===== config.mk =====
export PLATFORM = ihp-sg13g2
export DESIGN_NAME = periph_bus_arbiter
export DESIGN_NICKNAME = d
export VERILOG_FILES = /design/src/rtl/periph_bus_pkg.sv /design/src/rtl/periph_rr_pick.sv /design/src/rtl/periph_bus_arbiter.sv
export SDC_FILE = /design/constraint.sdc
export NUM_CORES = 1
export LEC_CHECK = 0
export ABC_AREA = 1
export BUFFER_PORTS_ARGS = -buffer_cell sg13g2_buf_2
export CAP_MARGIN = 20
export CORE_MARGIN = 20
export CORE_UTILIZATION = 45
export CTS_BUF_LIST = sg13g2_buf_2 sg13g2_buf_4 sg13g2_buf_8
export CTS_CLUSTER_SIZE = 4
export DETAILED_ROUTE_END_ITERATION = 8
export PLACE_DENSITY_LB_ADDON = 0.12
export REMOVE_ABC_BUFFERS = 1
export SYNTH_ARGS = -nofsm -noshare
export SYNTH_HDL_FRONTEND = slang
export SYNTH_HIERARCHICAL = 1
export SYNTH_SLANG_ARGS = --single-unit

===== constraint.sdc =====
create_clock -name clk -period 2 [get_ports clk]
set_input_delay 0.1 -clock clk [delete_from_list [all_inputs] [get_ports clk]]
set_output_delay 0.1 -clock clk [all_outputs]
set_load 0.01 [all_outputs]

===== src/rtl/periph_bus_pkg.sv =====
// Shared definitions for the two-master peripheral bus arbiter: address map,
// FSM state encoding and master indices.
package periph_bus_pkg;

   localparam logic [31:0] ADDR_DIN    = 32'd0;
   localparam logic [31:0] ADDR_DOUT   = 32'd4;
   localparam logic [31:0] ADDR_TIMER0 = 32'd8;
   localparam logic [31:0] ADDR_7SEG   = 32'd12;

   typedef enum logic [1:0] {
      IDLE   = 2'd0,
      ACCESS = 2'd1,
      RESP   = 2'd2
   } state_t;

   localparam logic M0 = 1'b0;
   localparam logic M1 = 1'b1;

   // Callers zero-extend their address, so this holds for any AW up to 32.
   function automatic logic addr_valid(input logic [31:0] addr);
      return (addr == ADDR_DIN)    || (addr == ADDR_DOUT) ||
             (addr == ADDR_TIMER0) || (addr == ADDR_7SEG);
   endfunction

endpackage


===== src/rtl/periph_rr_pick.sv =====
// Two-way winner selection: round-robin against last_grant, or fixed
// priority with m0 winning when RR_EN is 0.
module periph_rr_pick
   import periph_bus_pkg::*;
#(
   parameter int RR_EN = 1
) (
   input  logic [1:0] req,
   input  logic       last_grant,
   output logic       any_req,
   output logic       winner
);

   always_comb begin
      any_req = |req;
      winner  = M0;
      case (req)
         2'b10:   winner = M1;
         2'b11:   winner = (RR_EN != 0) ? ~last_grant : M0;
         default: winner = M0;
      endcase
   end

endmodule


===== src/rtl/periph_bus_arbiter.sv =====
// Shares the registered peripheral bus between the CPU data port (m0) and the
// debug/loader master (m1) using an IDLE -> ACCESS -> RESP sequence.
module periph_bus_arbiter
   import periph_bus_pkg::*;
#(
   parameter int AW    = 4,
   parameter int DW    = 32,
   parameter int RR_EN = 1
) (
   input  logic          clk,
   input  logic          reset,

   input  logic          m0_req,
   input  logic          m0_we,
   input  logic [AW-1:0] m0_addr,
   input  logic [DW-1:0] m0_wdata,
   output logic          m0_ready,
   output logic [DW-1:0] m0_rdata,
   output logic          m0_err,

   input  logic          m1_req,
   input  logic          m1_we,
   input  logic [AW-1:0] m1_addr,
   input  logic [DW-1:0] m1_wdata,
   output logic          m1_ready,
   output logic [DW-1:0] m1_rdata,
   output logic          m1_err,

   output logic [AW-1:0] A,
   output logic [DW-1:0] WD,
   output logic          WE,
   input  logic [DW-1:0] RD,
   output logic          busy
);

   state_t        state;
   logic          cur;
   logic          last_grant;
   logic          valid_q;
   logic          we_q;

   logic          any_req;
   logic          winner;
   logic          sel_we;
   logic [AW-1:0] sel_addr;
   logic [DW-1:0] sel_wdata;
   logic          sel_valid;
   logic [DW-1:0] resp_rdata;

   periph_rr_pick #(
      .RR_EN (RR_EN)
   ) u_pick (
      .req        ({m1_req, m0_req}),
      .last_grant (last_grant),
      .any_req    (any_req),
      .winner     (winner)
   );

   // Request fields of whichever master the picker chose this cycle.
   always_comb begin
      sel_we    = (winner == M1) ? m1_we    : m0_we;
      sel_addr  = (winner == M1) ? m1_addr  : m0_addr;
      sel_wdata = (winner == M1) ? m1_wdata : m0_wdata;
      sel_valid = addr_valid(32'(sel_addr));
   end

   // Only a mapped read returns peripheral data; writes and unmapped hits give 0.
   always_comb begin
      resp_rdata = (valid_q && !we_q) ? RD : '0;
   end

   assign busy = (state != IDLE);

   // Single FSM register block: bus outputs and per-master responses are all
   // registered here so the granted master only ever sees clean pulses.
   always_ff @(posedge clk) begin
      if (reset) begin
         state      <= IDLE;
         cur        <= M0;
         last_grant <= M1;
         valid_q    <= 1'b0;
         we_q       <= 1'b0;
         A          <= '0;
         WD         <= '0;
         WE         <= 1'b0;
         m0_ready   <= 1'b0;
         m0_rdata   <= '0;
         m0_err     <= 1'b0;
         m1_ready   <= 1'b0;
         m1_rdata   <= '0;
         m1_err     <= 1'b0;
      end else begin
         case (state)
            IDLE: begin
               if (any_req) begin
                  cur        <= winner;
                  last_grant <= winner;
                  A          <= sel_addr;
                  WD         <= sel_wdata;
                  valid_q    <= sel_valid;
                  we_q       <= sel_we;
                  WE         <= sel_we & sel_valid;
                  state      <= ACCESS;
               end
            end

            ACCESS: begin
               WE <= 1'b0;
               if (cur == M1) begin
                  m1_rdata <= resp_rdata;
                  m1_err   <= ~valid_q;
                  m1_ready <= 1'b1;
               end else begin
                  m0_rdata <= resp_rdata;
                  m0_err   <= ~valid_q;
                  m0_ready <= 1'b1;
               end
               state <= RESP;
            end

            RESP: begin
               m0_ready <= 1'b0;
               m1_ready <= 1'b0;
               state    <= IDLE;
            end

            default: begin
               WE       <= 1'b0;
               m0_ready <= 1'b0;
               m1_ready <= 1'b0;
               state    <= IDLE;
            end
         endcase
      end
   end

endmodule


==> run summary, run 1 <==
The number of I/O port buffers is 215, and the total number of vias is 4557. The final layout net count is 1014. The slowest cell on the critical path was sg13g2_nand3_1. For the reg2reg setup slack, the log shows 0.58 ns. The number of tap cells inserted is 0, and the total power of the final layout is 0.00499 W. For the initial antenna violation count, the log shows 0. For the pin with the worst max-slew slack, the measured transition is 0.403 ns. The path class of the tightest hold or removal check is in2reg. The portion of synthesized cell area occupied by the leading cell type was 55.4%; the placeable core area was 21200 um2. In the global route stage, overall resource usage came out at 8.39%. The final-report max-slew violation count is 0, and the setup-violating endpoint count in the final report is 0. Total congestion overflow after global routing: 0. Summed over all cells, the static leakage comes to 606 nW. Post-CTS repair changed the size of 0 cells.

At the placement stage, the worst setup path has a slack of 0.583 ns. The x dimension of the die was 188 um; the maximum ir drop on the vdd rail was 5080 uV. No sink is reached through more buffers than the 2 on the longest clock path. The most numerous cell type found on the critical path is sg13g2_buf_1.

Entering global routing, the biggest net connects 17 pins. The worst path needs 1.42 ns of the cycle, external delays included. The die extent in y was 188 um.

The tools report the launching element type of the critical path as a register. The worst setup path is captured at a register. Timing-limited maximum frequency: 706 MHz. The length of routed wiring on Metal2 is 11.0 mm, and the setup TNS is 0 ns. The global-route wire length before repair came out at 33.7 mm. The tools report the critical path endpoint as m1_rdata[19].

In this run the core area contains 38 standard-cell rows. The share of the Yosys chip area taken by registers is 55.4%. The tools report the remaining routing DRC violations as 0. The mean instance size in the synthesized netlist was 18.3 um2. The logs give 1 for the max-fanout violation count and 46.4% for the starting density of the core.

The number of endpoints with negative hold slack in the final report is 0. TritonCTS built the clock tree. Of all nets on the critical path, the largest fanout is 8. After detailed routing, the average wire length per cell comes to 24.2 um. The Metal4 wire length is 275 um, and the count of filler cells inserted in the layout is 1199. Yosys attributes the largest share of cell area to sg13g2_dfrbpq_1 55%, sg13g2_a21oi_1 13%, sg13g2_o21ai_1 9.4%, sg13g2_buf_8 4.8%, sg13g2_nor2b_1 3.8%. The run gives 83.9% as the tightest slew margin relative to the limit. Across all hold checks on the routed design, the worst slack comes to 0.0568 ns.

Max-cap violations in this run came to 0. 216 I/O pins were placed. The synthesized netlist occupies a cell area of 9820 um2.

The latest clock arrival within the worst-skew pair was 0.23 ns. The library cell used as clock root buffer was sg13g2_buf_8. The average vias per placed instance was 5.05; the path depth of the worst reg2reg path was 8. The worst path uses 70.9% of the clock period. The first detailed-routing pass took 4 iterations. Relative to the synthesized area, the layout overhead comes to 26.8%. The quantity of hold-fixing buffers added after cts is 0. For this design, the sink count on the clock tree is 111.

The launch instance of the worst register-to-register path is state[1]. In this run, distinct cell masters in the synthesized netlist total 24. The Yosys step of the flow raised 4 warnings.

The biggest area contributor in the post-synthesis netlist is sg13g2_dfrbpq_1. The detailed-routed wire length on Metal3 came out at 10.6 mm. Clock-pin slew was measured on the worst setup and hold paths at 0.04 ns. Across the routed clock network, the largest skew measured is 0.00494 ns.

Leaving out fill and tap cells, the most frequent cells in the layout are 219 x sg13g2_buf_2, 142 x sg13g2_a21oi_1, 111 x sg13g2_dfrbpq_1, 111 x sg13g2_tiehi, 102 x sg13g2_o21ai_1. The number of global-route vias before repair was 4924. Starting DRC count in detailed routing: 255. The source of the critical timing path was state[1].

The checks that failed: fanout limit. The critical path is of the reg2reg type. The TritonCTS buffer count was 17.

Highest metal layer with signal wires: Metal4. Setup repair after global routing left no endpoint under its margin. Cells fill 58.8% of the core in the end.

The cell count after synthesis came out at 538. The number of antenna diodes in the final layout is 0. The run finished, with violations left. At the worst endpoint, the required time is 2.11 ns. For this design the ratio of total power to cell area is 401 nW/um2.

The tools report the minimum setup slack in the final design as 0.583 ns. For this run, the slowest stage of the critical path takes 0.33 ns. Routability-driven placement finished with a final weighted congestion of 0.596.

Signal arrival time at the worst endpoint: 1.52 ns. In the final layout, the share of cells above drive strength 1 is 27.5%. The detail route stage leaves a number of antenna-violating nets equal to 0.

The synthesized flop and latch total came out at 111. The most common cell after layout, fill and taps aside was sg13g2_buf_2. The critical path goes through inv_8 -> nand3_1 -> inv_16 -> buf_1 -> buf_1 -> buf_1 -> o21ai_1 -> a21oi_1. Summed over all layers, the routed wires come to 21.8 mm. The logs give 18.4 mm for the detailed placement HPWL and 35200 um2 for the total die area. After clock tree synthesis, the setup repair step added 0 buffers. The reg-to-reg endpoint was m1_rdata[19]. The H-tree depth reported by CTS is 4.
## cell usage after synthesis
cell type / number
sg13g2_nand2b_1: 2
sg13g2_nand2_2: 2
sg13g2_nand3_1: 4
sg13g2_dfrbpq_1: 111
sg13g2_buf_4: 12
sg13g2_nand2_1: 31
sg13g2_buf_8: 20
sg13g2_inv_1: 19
sg13g2_inv_8: 2
sg13g2_buf_16: 7
sg13g2_inv_4: 3
sg13g2_tiehi: 1
sg13g2_nor2_1: 23
sg13g2_nor2b_1: 41
sg13g2_nor3_1: 1
sg13g2_a21oi_2: 1
sg13g2_a21oi_1: 142
sg13g2_o21ai_1: 102
sg13g2_nor2_2: 2
sg13g2_nor3_2: 1
sg13g2_buf_1: 2
sg13g2_buf_2: 7
sg13g2_nand3b_1: 1
sg13g2_inv_16: 1
## logic make-up (layout without fill, tap and decap cells)
kind of cell / count (synthesis) / in the layout / share of synthesized area (%)
flops: 111 / 111 / 55.4
buf+inv: 73 / 328 / 12.7
compound gates: 245 / 245 / 22.7
other cells: 1 / 111 / 0.0739
simple gates: 108 / 108 / 9.16
## registers in the layout, summed over array words and instances, names as in the netlist
signal,count
cur,1
A,4
state,2
m1_ready,1
valid_q,1
we_q,1
last_grant,1
m0_rdata,32
m0_err,1
m0_ready,1
WE,1
m1_err,1
WD,32
m1_rdata,32
## worst max-delay path, delay by kind of cell (launching register included)
| kind | cells | cell delay (ns) |
|---|---|---|
| and+or+nand+nor | 1 | 0.33 |
| DFF | 1 | 0.24 |
| buffers and inverters | 5 | 0.60 |
| AOI/OAI and AO/OA | 2 | 0.13 |
## per-stage QoR
stage               std cells  area, um2
floorplan                 600       9580
global placement          885      12000
detailed placement        885      12000
CTS                       903      12500
global route              903      12500
finish                    903      12500
## how the worst min path moves through the flow
stage | start | endpoint | slack (ns) | depth (start not counted)
floorplan | reset | WE | 0.15 | 1
global placement | m0_rdata[31] | m0_rdata[31] | 0.27 | 2
detailed placement | m1_rdata[28] | m1_rdata[28] | 0.28 | 2
CTS | RD[18] | m0_rdata[18] | 0.04 | 3
global route | RD[15] | m0_rdata[15] | 0.03 | 3
finish | RD[6] | m0_rdata[6] | 0.06 | 3
## routing by layer
layer,vias to the layer above,track usage (%)
Metal3,59,14.4
Metal2,1956,19.7
Metal1,2542,-
Metal4,0,0
Metal5,-,0
## where the power goes
| group | total, W | internal (W) | switching (W) |
|---|---|---|---|
| registers | 0.00328 | 0.00322 | 0.0000640 |
| logic | 0.000588 | 0.000251 | 0.000337 |
| clock network | 0.00112 | 0.000621 | 0.000499 |
| total | 0.00499 | 0.00409 | 0.000899 |
## layout make-up
cell class / instances / area, um2 / area share [%]
flip-flops and latches: 111 / 5440 / 43.7
repair buffers: 285 / 2470 / 19.8
tie cells: 111 / 806 / 6.47
multi-input cells: 353 / 3130 / 25.1
inverters: 25 / 207 / 1.66
clock buffers: 17 / 401 / 3.22
clock inverters: 1 / 5.44 / 0.0437
No activity file was read; power rests on OpenSTA's default activity.
==> inputs of run 2 (changes only) <==
==> constraint.sdc (replaced) <==
create_clock -name clk -period 1.1 [get_ports clk]
set_input_delay 0.055 -clock clk [delete_from_list [all_inputs] [get_ports clk]]
set_output_delay 0.055 -clock clk [all_outputs]
set_load 0.01 [all_outputs]
==> run summary, run 2 (synthesized netlist as in run 1, its figures left out) <==
The remaining routing DRC violations was 0 (unchanged); the final estimated routing congestion in global placement was 0.594 (-0.39%). The tools report the static leakage as 596 nW (-1.6%). Detail-routed net length per standard cell: 24.1 um (-0.11%). For the reg2reg setup slack, the log shows 0.08 ns (-0.51 ns). The H-tree depth reported by CTS is 4 (unchanged). The final reports fail on fanout limit.

The total number of vias came out at 4709 (+3.3%). STA classifies the critical path endpoint as a register. The tools report the final-report max-slew violation count as 0 (unchanged). TritonCTS built the clock tree. The run gives 977 MHz (+38%) as the timing-limited maximum frequency. In the final layout, the registers with the most flip-flops are WD (32), m0_rdata (32), m1_rdata (32). Launch instance of the worst register-to-register path: state[1].

In this run the critical register-to-register path is captured at m1_rdata[6]. The length of routed wiring on Metal2 came out at 11.2 mm (+2.3%). The setup-violating endpoint count in the final report was 0 (unchanged). The setup TNS came out at 0 ns (unchanged).

The slowest cell on the critical path is sg13g2_dfrbpq_1. The run gives 33.5 mm (-0.70%) as the global-route wire length before repair. Setup repair after global routing could not meet its margin everywhere.

The total wire length came out at 22.2 mm (+1.7%). The minimum setup slack in the final design is 0.0761 ns (-0.507 ns), and the final critical-path required period is 1.02 ns (-0.393 ns). The highest net fanout along the worst path came out at 8 (unchanged).

Initial antenna violation count: 0 (unchanged). The data required time at the worst endpoint was 1.20 ns (-0.91 ns); the fraction of layout cells with a size suffix above 1 was 29.7% (+2.2 points). The worst setup path is launched from a register.

For the TritonCTS buffer count, the log shows 17 (unchanged). The number of diodes is 0 (unchanged). The path depth of the worst reg2reg path was 8 (unchanged); the number of I/O port buffers was 215 (unchanged).

The library cells used most frequently in the layout, excluding fill and tap cells, are 234 x sg13g2_buf_2, 142 x sg13g2_a21oi_1, 111 x sg13g2_dfrbpq_1, 111 x sg13g2_tiehi, 102 x sg13g2_o21ai_1. The latest clock arrival within the worst-skew pair is 0.23 ns (about the same). The flow ran to the end, but the final reports show violations. The tightest slew margin relative to the limit was 89.3% (+5.3 points); the number of cell rows was 38 (unchanged). For the number of global-route vias before repair, the log shows 5046 (+2.5%).

The kind of critical path is reg2reg. The run gives 181 (-29%) as the starting DRC count in detailed routing. The tools report the number of standard cells in the layout, taps in and fillers out as 919 (+1.8%). The register clock-pin slew on the reported worst setup and hold paths was 0.03 ns (about the same); the placeable core area was 21200 um2 (unchanged). For hold timing, the worst endpoint is m0_rdata[26].

For the remaining number of nets flagged by the antenna check after routing, the log shows 0 (unchanged). The tools report the library cell used as clock root buffer as sg13g2_buf_8. The top cell family by delay on the critical path is buffers and inverters. The pin count of the biggest net entering global routing was 17 (unchanged); the detailed placement HPWL was 18.4 mm (+0.36%).

The tools report the total die area as 35200 um2 (unchanged). The library cell used most frequently in the layout, excluding fill and tap cells, is sg13g2_buf_2. The slew of the pin with the lowest slew margin came out at 0.269 ns (-0.134 ns). The total congestion overflow after global routing was 0 (unchanged); the pre-CTS setup slack was 0.0764 ns (-0.507 ns). The number of endpoints with negative hold slack in the final report was 0 (unchanged).

The maximum clock skew at final layout came out at 0.00744 ns (+0.00250 ns). The number of top-level pins is 216 (unchanged). The run gives 10.8 mm (+1.9%) as the detailed-routed wire length on Metal3. The global router's overall resource usage was 8.30% (-0.085 points); the average vias per placed instance was 5.12 (+1.5%). Power density relative to cell area: 719 nW/um2 (+79%). The number of detailed-routing iterations run before antenna repair is 4 (unchanged), and the total power of the final layout is 0.00916 W (+83%).

The worst hold path belongs to the class in2reg. The count of max-cap constraint violations is 0 (unchanged). The run gives 1030 (+1.6%) as the final layout net count.

The share of the cycle needed by the critical path after routing came out at 93.1% (+22 points). The run gives 2 (unchanged) as the maximum clock path buffer count. The cell count after placement is 898 (+1.5%), and the number of tap cells inserted is 0 (unchanged).

From synthesis to final layout, the design area changed by 29.7%. The die extent in y came out at 188 um (unchanged). Start point of the worst hold path: RD[26]. The x dimension of the die was 188 um (unchanged). The tools report the total number of clock tree sinks as 111 (unchanged). The tools report the signal arrival time at the worst endpoint as 1.13 ns (-0.39 ns). The critical path buffer and inverter count was 5 (unchanged). The critical path goes through inv_8 -> nand3_1 -> buf_4 -> inv_16 -> buf_8 -> buf_1 -> o21ai_1 -> a21oi_1.

The starting density of the core came out at 46.4% (unchanged). The max-fanout violation count came out at 1 (unchanged). The worst hold path stage count is 3 (unchanged), and the Metal4 wire length is 186 um (-32%).

The maximum ir drop on the vdd rail is 9810 uV (+93%), and the peak per-stage delay on the critical path is 0.24 ns (-0.09 ns).
-- run 2: repair_timing --
action | in CTS | in global routing
resized for setup | 0 | 2
setup buffers | 0 | 1
hold endpoints to repair | 1 | 1
endpoints found under the setup margin | 0 | 11
hold buffers | 1 | 1
-- run 2: per-layer routing --
layer | share of wire [%] | track usage [%] | up-vias
Metal5 | 0 | 0 | -
Metal4 | 0.84 | 0 | 0
Metal3 | 49 | 14.6 | 47
Metal2 | 51 | 19.1 | 2090
Metal1 | - | - | 2572
-- run 2: how the worst max path moves through the flow --
stage / start / to / cells past startpoint
after detailed placement: state[0] / m0_rdata[19] / 6
after CTS: state[0] / m0_rdata[19] / 6
after global placement: state[1] / m1_rdata[31] / 7
after global routing: state[0] / m0_rdata[15] / 6
after floorplan: last_grant / valid_q / 7
final: state[1] / m1_rdata[6] / 8
-- run 2: power breakdown --
| part | internal, W | switching (W) |
|---|---|---|
| sequential | 0.00585 | 0.000116 |
| combinational | 0.000516 | 0.000625 |
| clock | 0.00113 | 0.000917 |
| total | 0.00750 | 0.00166 |
-- run 2: worst min-delay path: stages --
cell and delay [ns]:
sg13g2_buf_2 0.06, sg13g2_nand2_1 0.05, sg13g2_a21oi_1 0.05
-- run 2: cell type report --
cell class | count | area (um2)
timing repair buffer | 301 | 2750
fill | 1169 | 8430
clock inverter | 1 | 5.44
tie | 111 | 806
sequential | 111 | 5440
clock buffer | 17 | 401
multi-input combinational | 353 | 3130
inverter | 25 | 207
-- run 2: per-stage QoR --
step | util [%] | instance area, um2 | hold slack, ns
after global placement | 58.1 | 12300 | 0.246
after CTS | 60.1 | 12700 | 0.00304
after global routing | 60.2 | 12700 | 0.000173
after floorplan | - | 9580 | 0.108
after detailed placement | 58.1 | 12300 | 0.251
final | 60.2 | 12700 | 0.0160
==> inputs of run 3 (changes only) <==
--- a/config.mk
+++ b/config.mk
@@ -8,7 +8,7 @@
 export ABC_AREA = 1
 export BUFFER_PORTS_ARGS = -buffer_cell sg13g2_buf_2
 export CAP_MARGIN = 20
-export CORE_MARGIN = 20
+export CORE_MARGIN = 17
 export CORE_UTILIZATION = 45
 export CTS_BUF_LIST = sg13g2_buf_2 sg13g2_buf_4 sg13g2_buf_8
 export CTS_CLUSTER_SIZE = 4
==> run summary, run 3 (synthesized netlist as in run 1, its figures left out) <==
The flow ran to the end, but the final reports show violations. The checks that failed: fanout limit. The number of diodes is 0 (unchanged). The post-CTS setup buffer count came out at 0 (unchanged).

Traced cell by cell, the critical path runs through inv_4 -> nor3_2 -> buf_8 -> buf_8 -> buf_4 -> buf_1 -> o21ai_1 -> a21oi_1. The register clock-pin slew on the reported worst setup and hold paths is 0.03 ns (about the same). The run gives 1.21 ns (about the same) as the data required time at the worst endpoint. TritonCTS built the clock tree. Relative to the synthesized area, the layout overhead comes to 31.2%. The total congestion overflow after global routing was 0 (unchanged). The pin count of the biggest net entering global routing was 17 (unchanged); the global-route wire length before repair was 32.9 mm (-1.8%). The slowest cell on the critical path was sg13g2_dfrbpq_2. The starting DRC count in detailed routing is 200 (+10%), and the static leakage is 590 nW (-1.1%). The tools report the maximum clock path buffer count as 2 (unchanged). In the final layout, the registers with the most flip-flops are WD (32), m0_rdata (32), m1_rdata (32). The run gives 46.4% (unchanged) as the starting density of the core. The number of tap cells inserted came out at 0 (unchanged). The number of top-level pins was 216 (unchanged).

For the global router's overall resource usage, the log shows 8.81% (+0.51 points). The tools report the maximum ir drop on the vdd rail as 11500 uV (+17%). Setup repair after global routing left no endpoint under its margin.

The remaining routing DRC violations was 0 (unchanged); the final critical-path required period was 1.02 ns (-0.00182 ns). The number of I/O port buffers works out to 215 (unchanged). The post-place instance area came out at 12400 um2 (+0.68%). The worst setup path is launched from a register.

STA classifies the critical path endpoint as a register. Total number of vias: 4691 (-0.38%). The setup path with the least slack is of type reg2reg. The final layout net count was 1042 (+1.2%). Count of max-cap constraint violations: 0 (unchanged). The logs give 38 (unchanged) for the number of cell rows and 12900 um2 (+1.2%) for the final design instance area without fill.

The fraction of layout cells with a size suffix above 1 was 30.0% (+0.26 points); the total die area was 33000 um2 (-6.3%). The tools report the timing-limited maximum frequency as 978 MHz (+0.18%). The tightest slew margin relative to the limit came out at 89.8% (+0.48 points).

The library cell used most frequently in the layout, excluding fill and tap cells, is sg13g2_buf_2. The maximum clock skew at final layout was 0.00452 ns (-0.00292 ns). The H-tree depth reported by CTS was 4 (unchanged). The placeable core area is 21200 um2 (unchanged).

The post-route core utilization was 60.9% (+0.70 points). The total wire length came out at 22.0 mm (-1.0%). The signal arrival time at the worst endpoint was 1.13 ns (about the same); the max-fanout violation count was 1 (unchanged). The TritonCTS buffer count is 17 (unchanged), and the x dimension of the die is 182 um (-3.2%). The number of global-route vias before repair is 4891 (-3.1%), and the peak per-stage delay on the critical path is 0.21 ns (-0.03 ns). The run gives 0.582 (-1.9%) as the final estimated routing congestion in global placement.

Average vias per placed instance: 5.04 (-1.7%). The detail-routed net length per standard cell was 23.6 um (-2.3%). The power density relative to cell area is 713 nW/um2 (-0.81%).

The share of the cycle needed by the critical path after routing is 92.9% (-0.17 points), and the number of detailed-routing iterations run before antenna repair is 4 (unchanged). The setup-violating endpoint count in the final report is 0 (unchanged). The library cell used as clock root buffer was sg13g2_buf_8. Slew of the pin with the lowest slew margin: 0.256 ns (-0.0121 ns).

The cell occurring most often along the worst timing path is sg13g2_buf_8. The number of endpoints with negative hold slack in the final report is 0 (unchanged). The top cell types in the final layout, fill and taps aside, are 238 x sg13g2_buf_2, 142 x sg13g2_a21oi_1, 111 x sg13g2_tiehi. The run gives 0.00919 W (+0.34%) as the total power of the final layout. The count of filler cells inserted in the layout is 1159 (-0.86%).

The detailed placement HPWL is 18.2 mm (-1.1%), and the final-report max-slew violation count is 0 (unchanged). The tools report the latest clock arrival within the worst-skew pair as 0.23 ns (about the same). The die extent in y is 182 um (-3.2%).

The worst hold path class was in2reg. The highest net fanout along the worst path was 8 (unchanged). The run gives 0 (unchanged) as the initial antenna violation count. The remaining number of nets flagged by the antenna check after routing was 0 (unchanged); the total number of clock tree sinks was 111 (unchanged).
-- run 3: cell count changes in the layout (fill, tap and decap cells not counted), sizes merged --
cell	change
dlygate4sd3	+4
buf	+8
-- run 3: final cells by class --
| class | instances | area [um2] | area share [%] |
|---|---|---|---|
| timing repair buffer | 313 | 2900 | 22.5 |
| tie | 111 | 806 | 6.25 |
| multi-input combinational | 353 | 3130 | 24.3 |
| inverter | 25 | 207 | 1.60 |
| sequential | 111 | 5440 | 42.2 |
| clock inverter | 1 | 5.44 | 0.0422 |
| clock buffer | 17 | 401 | 3.11 |
-- run 3: metal layers --
metal,GRT usage (%),part of all wire [%],routed length [um]
Metal2,21.0,51,11300
Metal3,14.9,48,10400
Metal4,0.0407,1.0,223
Metal5,0,0.032,7
-- run 3: final timing paths --
kind         slack [ns]   startpoint  cells past startpoint           end
min reg2reg        0.29  m0_rdata[5]                      2   m0_rdata[5]
min                0.01       RD[17]                      3  m0_rdata[17]
max reg2reg        0.08     state[0]                      8  m0_rdata[15]
max                0.08     state[0]                      8  m0_rdata[15]
-- run 3: power breakdown --
part           internal (W)  total (W)  switching, W
clock               0.00113    0.00205      0.000918
sequential          0.00585    0.00597      0.000117
combinational      0.000537    0.00117      0.000633
total               0.00752    0.00919       0.00167
-- run 3: what timing repair did --
| action | 4_1_cts | 5_1_grt |
|---|---|---|
| endpoints found under the hold margin | 3 | 3 |
| endpoints found under the setup margin | 4 | 7 |
| hold buffers | 3 | 3 |
| pin swaps | 0 | 1 |
| gates cloned | 0 | 0 |
| gates resized for setup | 1 | 3 |
-- run 3: per-stage QoR --
step | worst slack [ns] | setup TNS (ns) | hold slack, ns | cells
6_report | 0.0780 | 0 | 0.0142 | 931
5_1_grt | 0.00457 | 0 | 0.000961 | 931
4_1_cts | 0.0189 | 0 | 0.000820 | 928
3_5_place_dp | -0.0586 | -0.128 | 0.251 | 907
3_3_place_gp | 0.119 | 0 | 0.245 | 906
2_1_floorplan | -0.376 | -27.79 | 0.108 | 600
-- run 3: critical path, delay by kind of cell (launching register included) --
| family | cells | cell delay, ns |
|---|---|---|
| buffers and inverters | 5 | 0.42 |
| AOI/OAI and AO/OA | 2 | 0.14 |
| DFF | 1 | 0.21 |
| and+or+nand+nor | 1 | 0.12 |
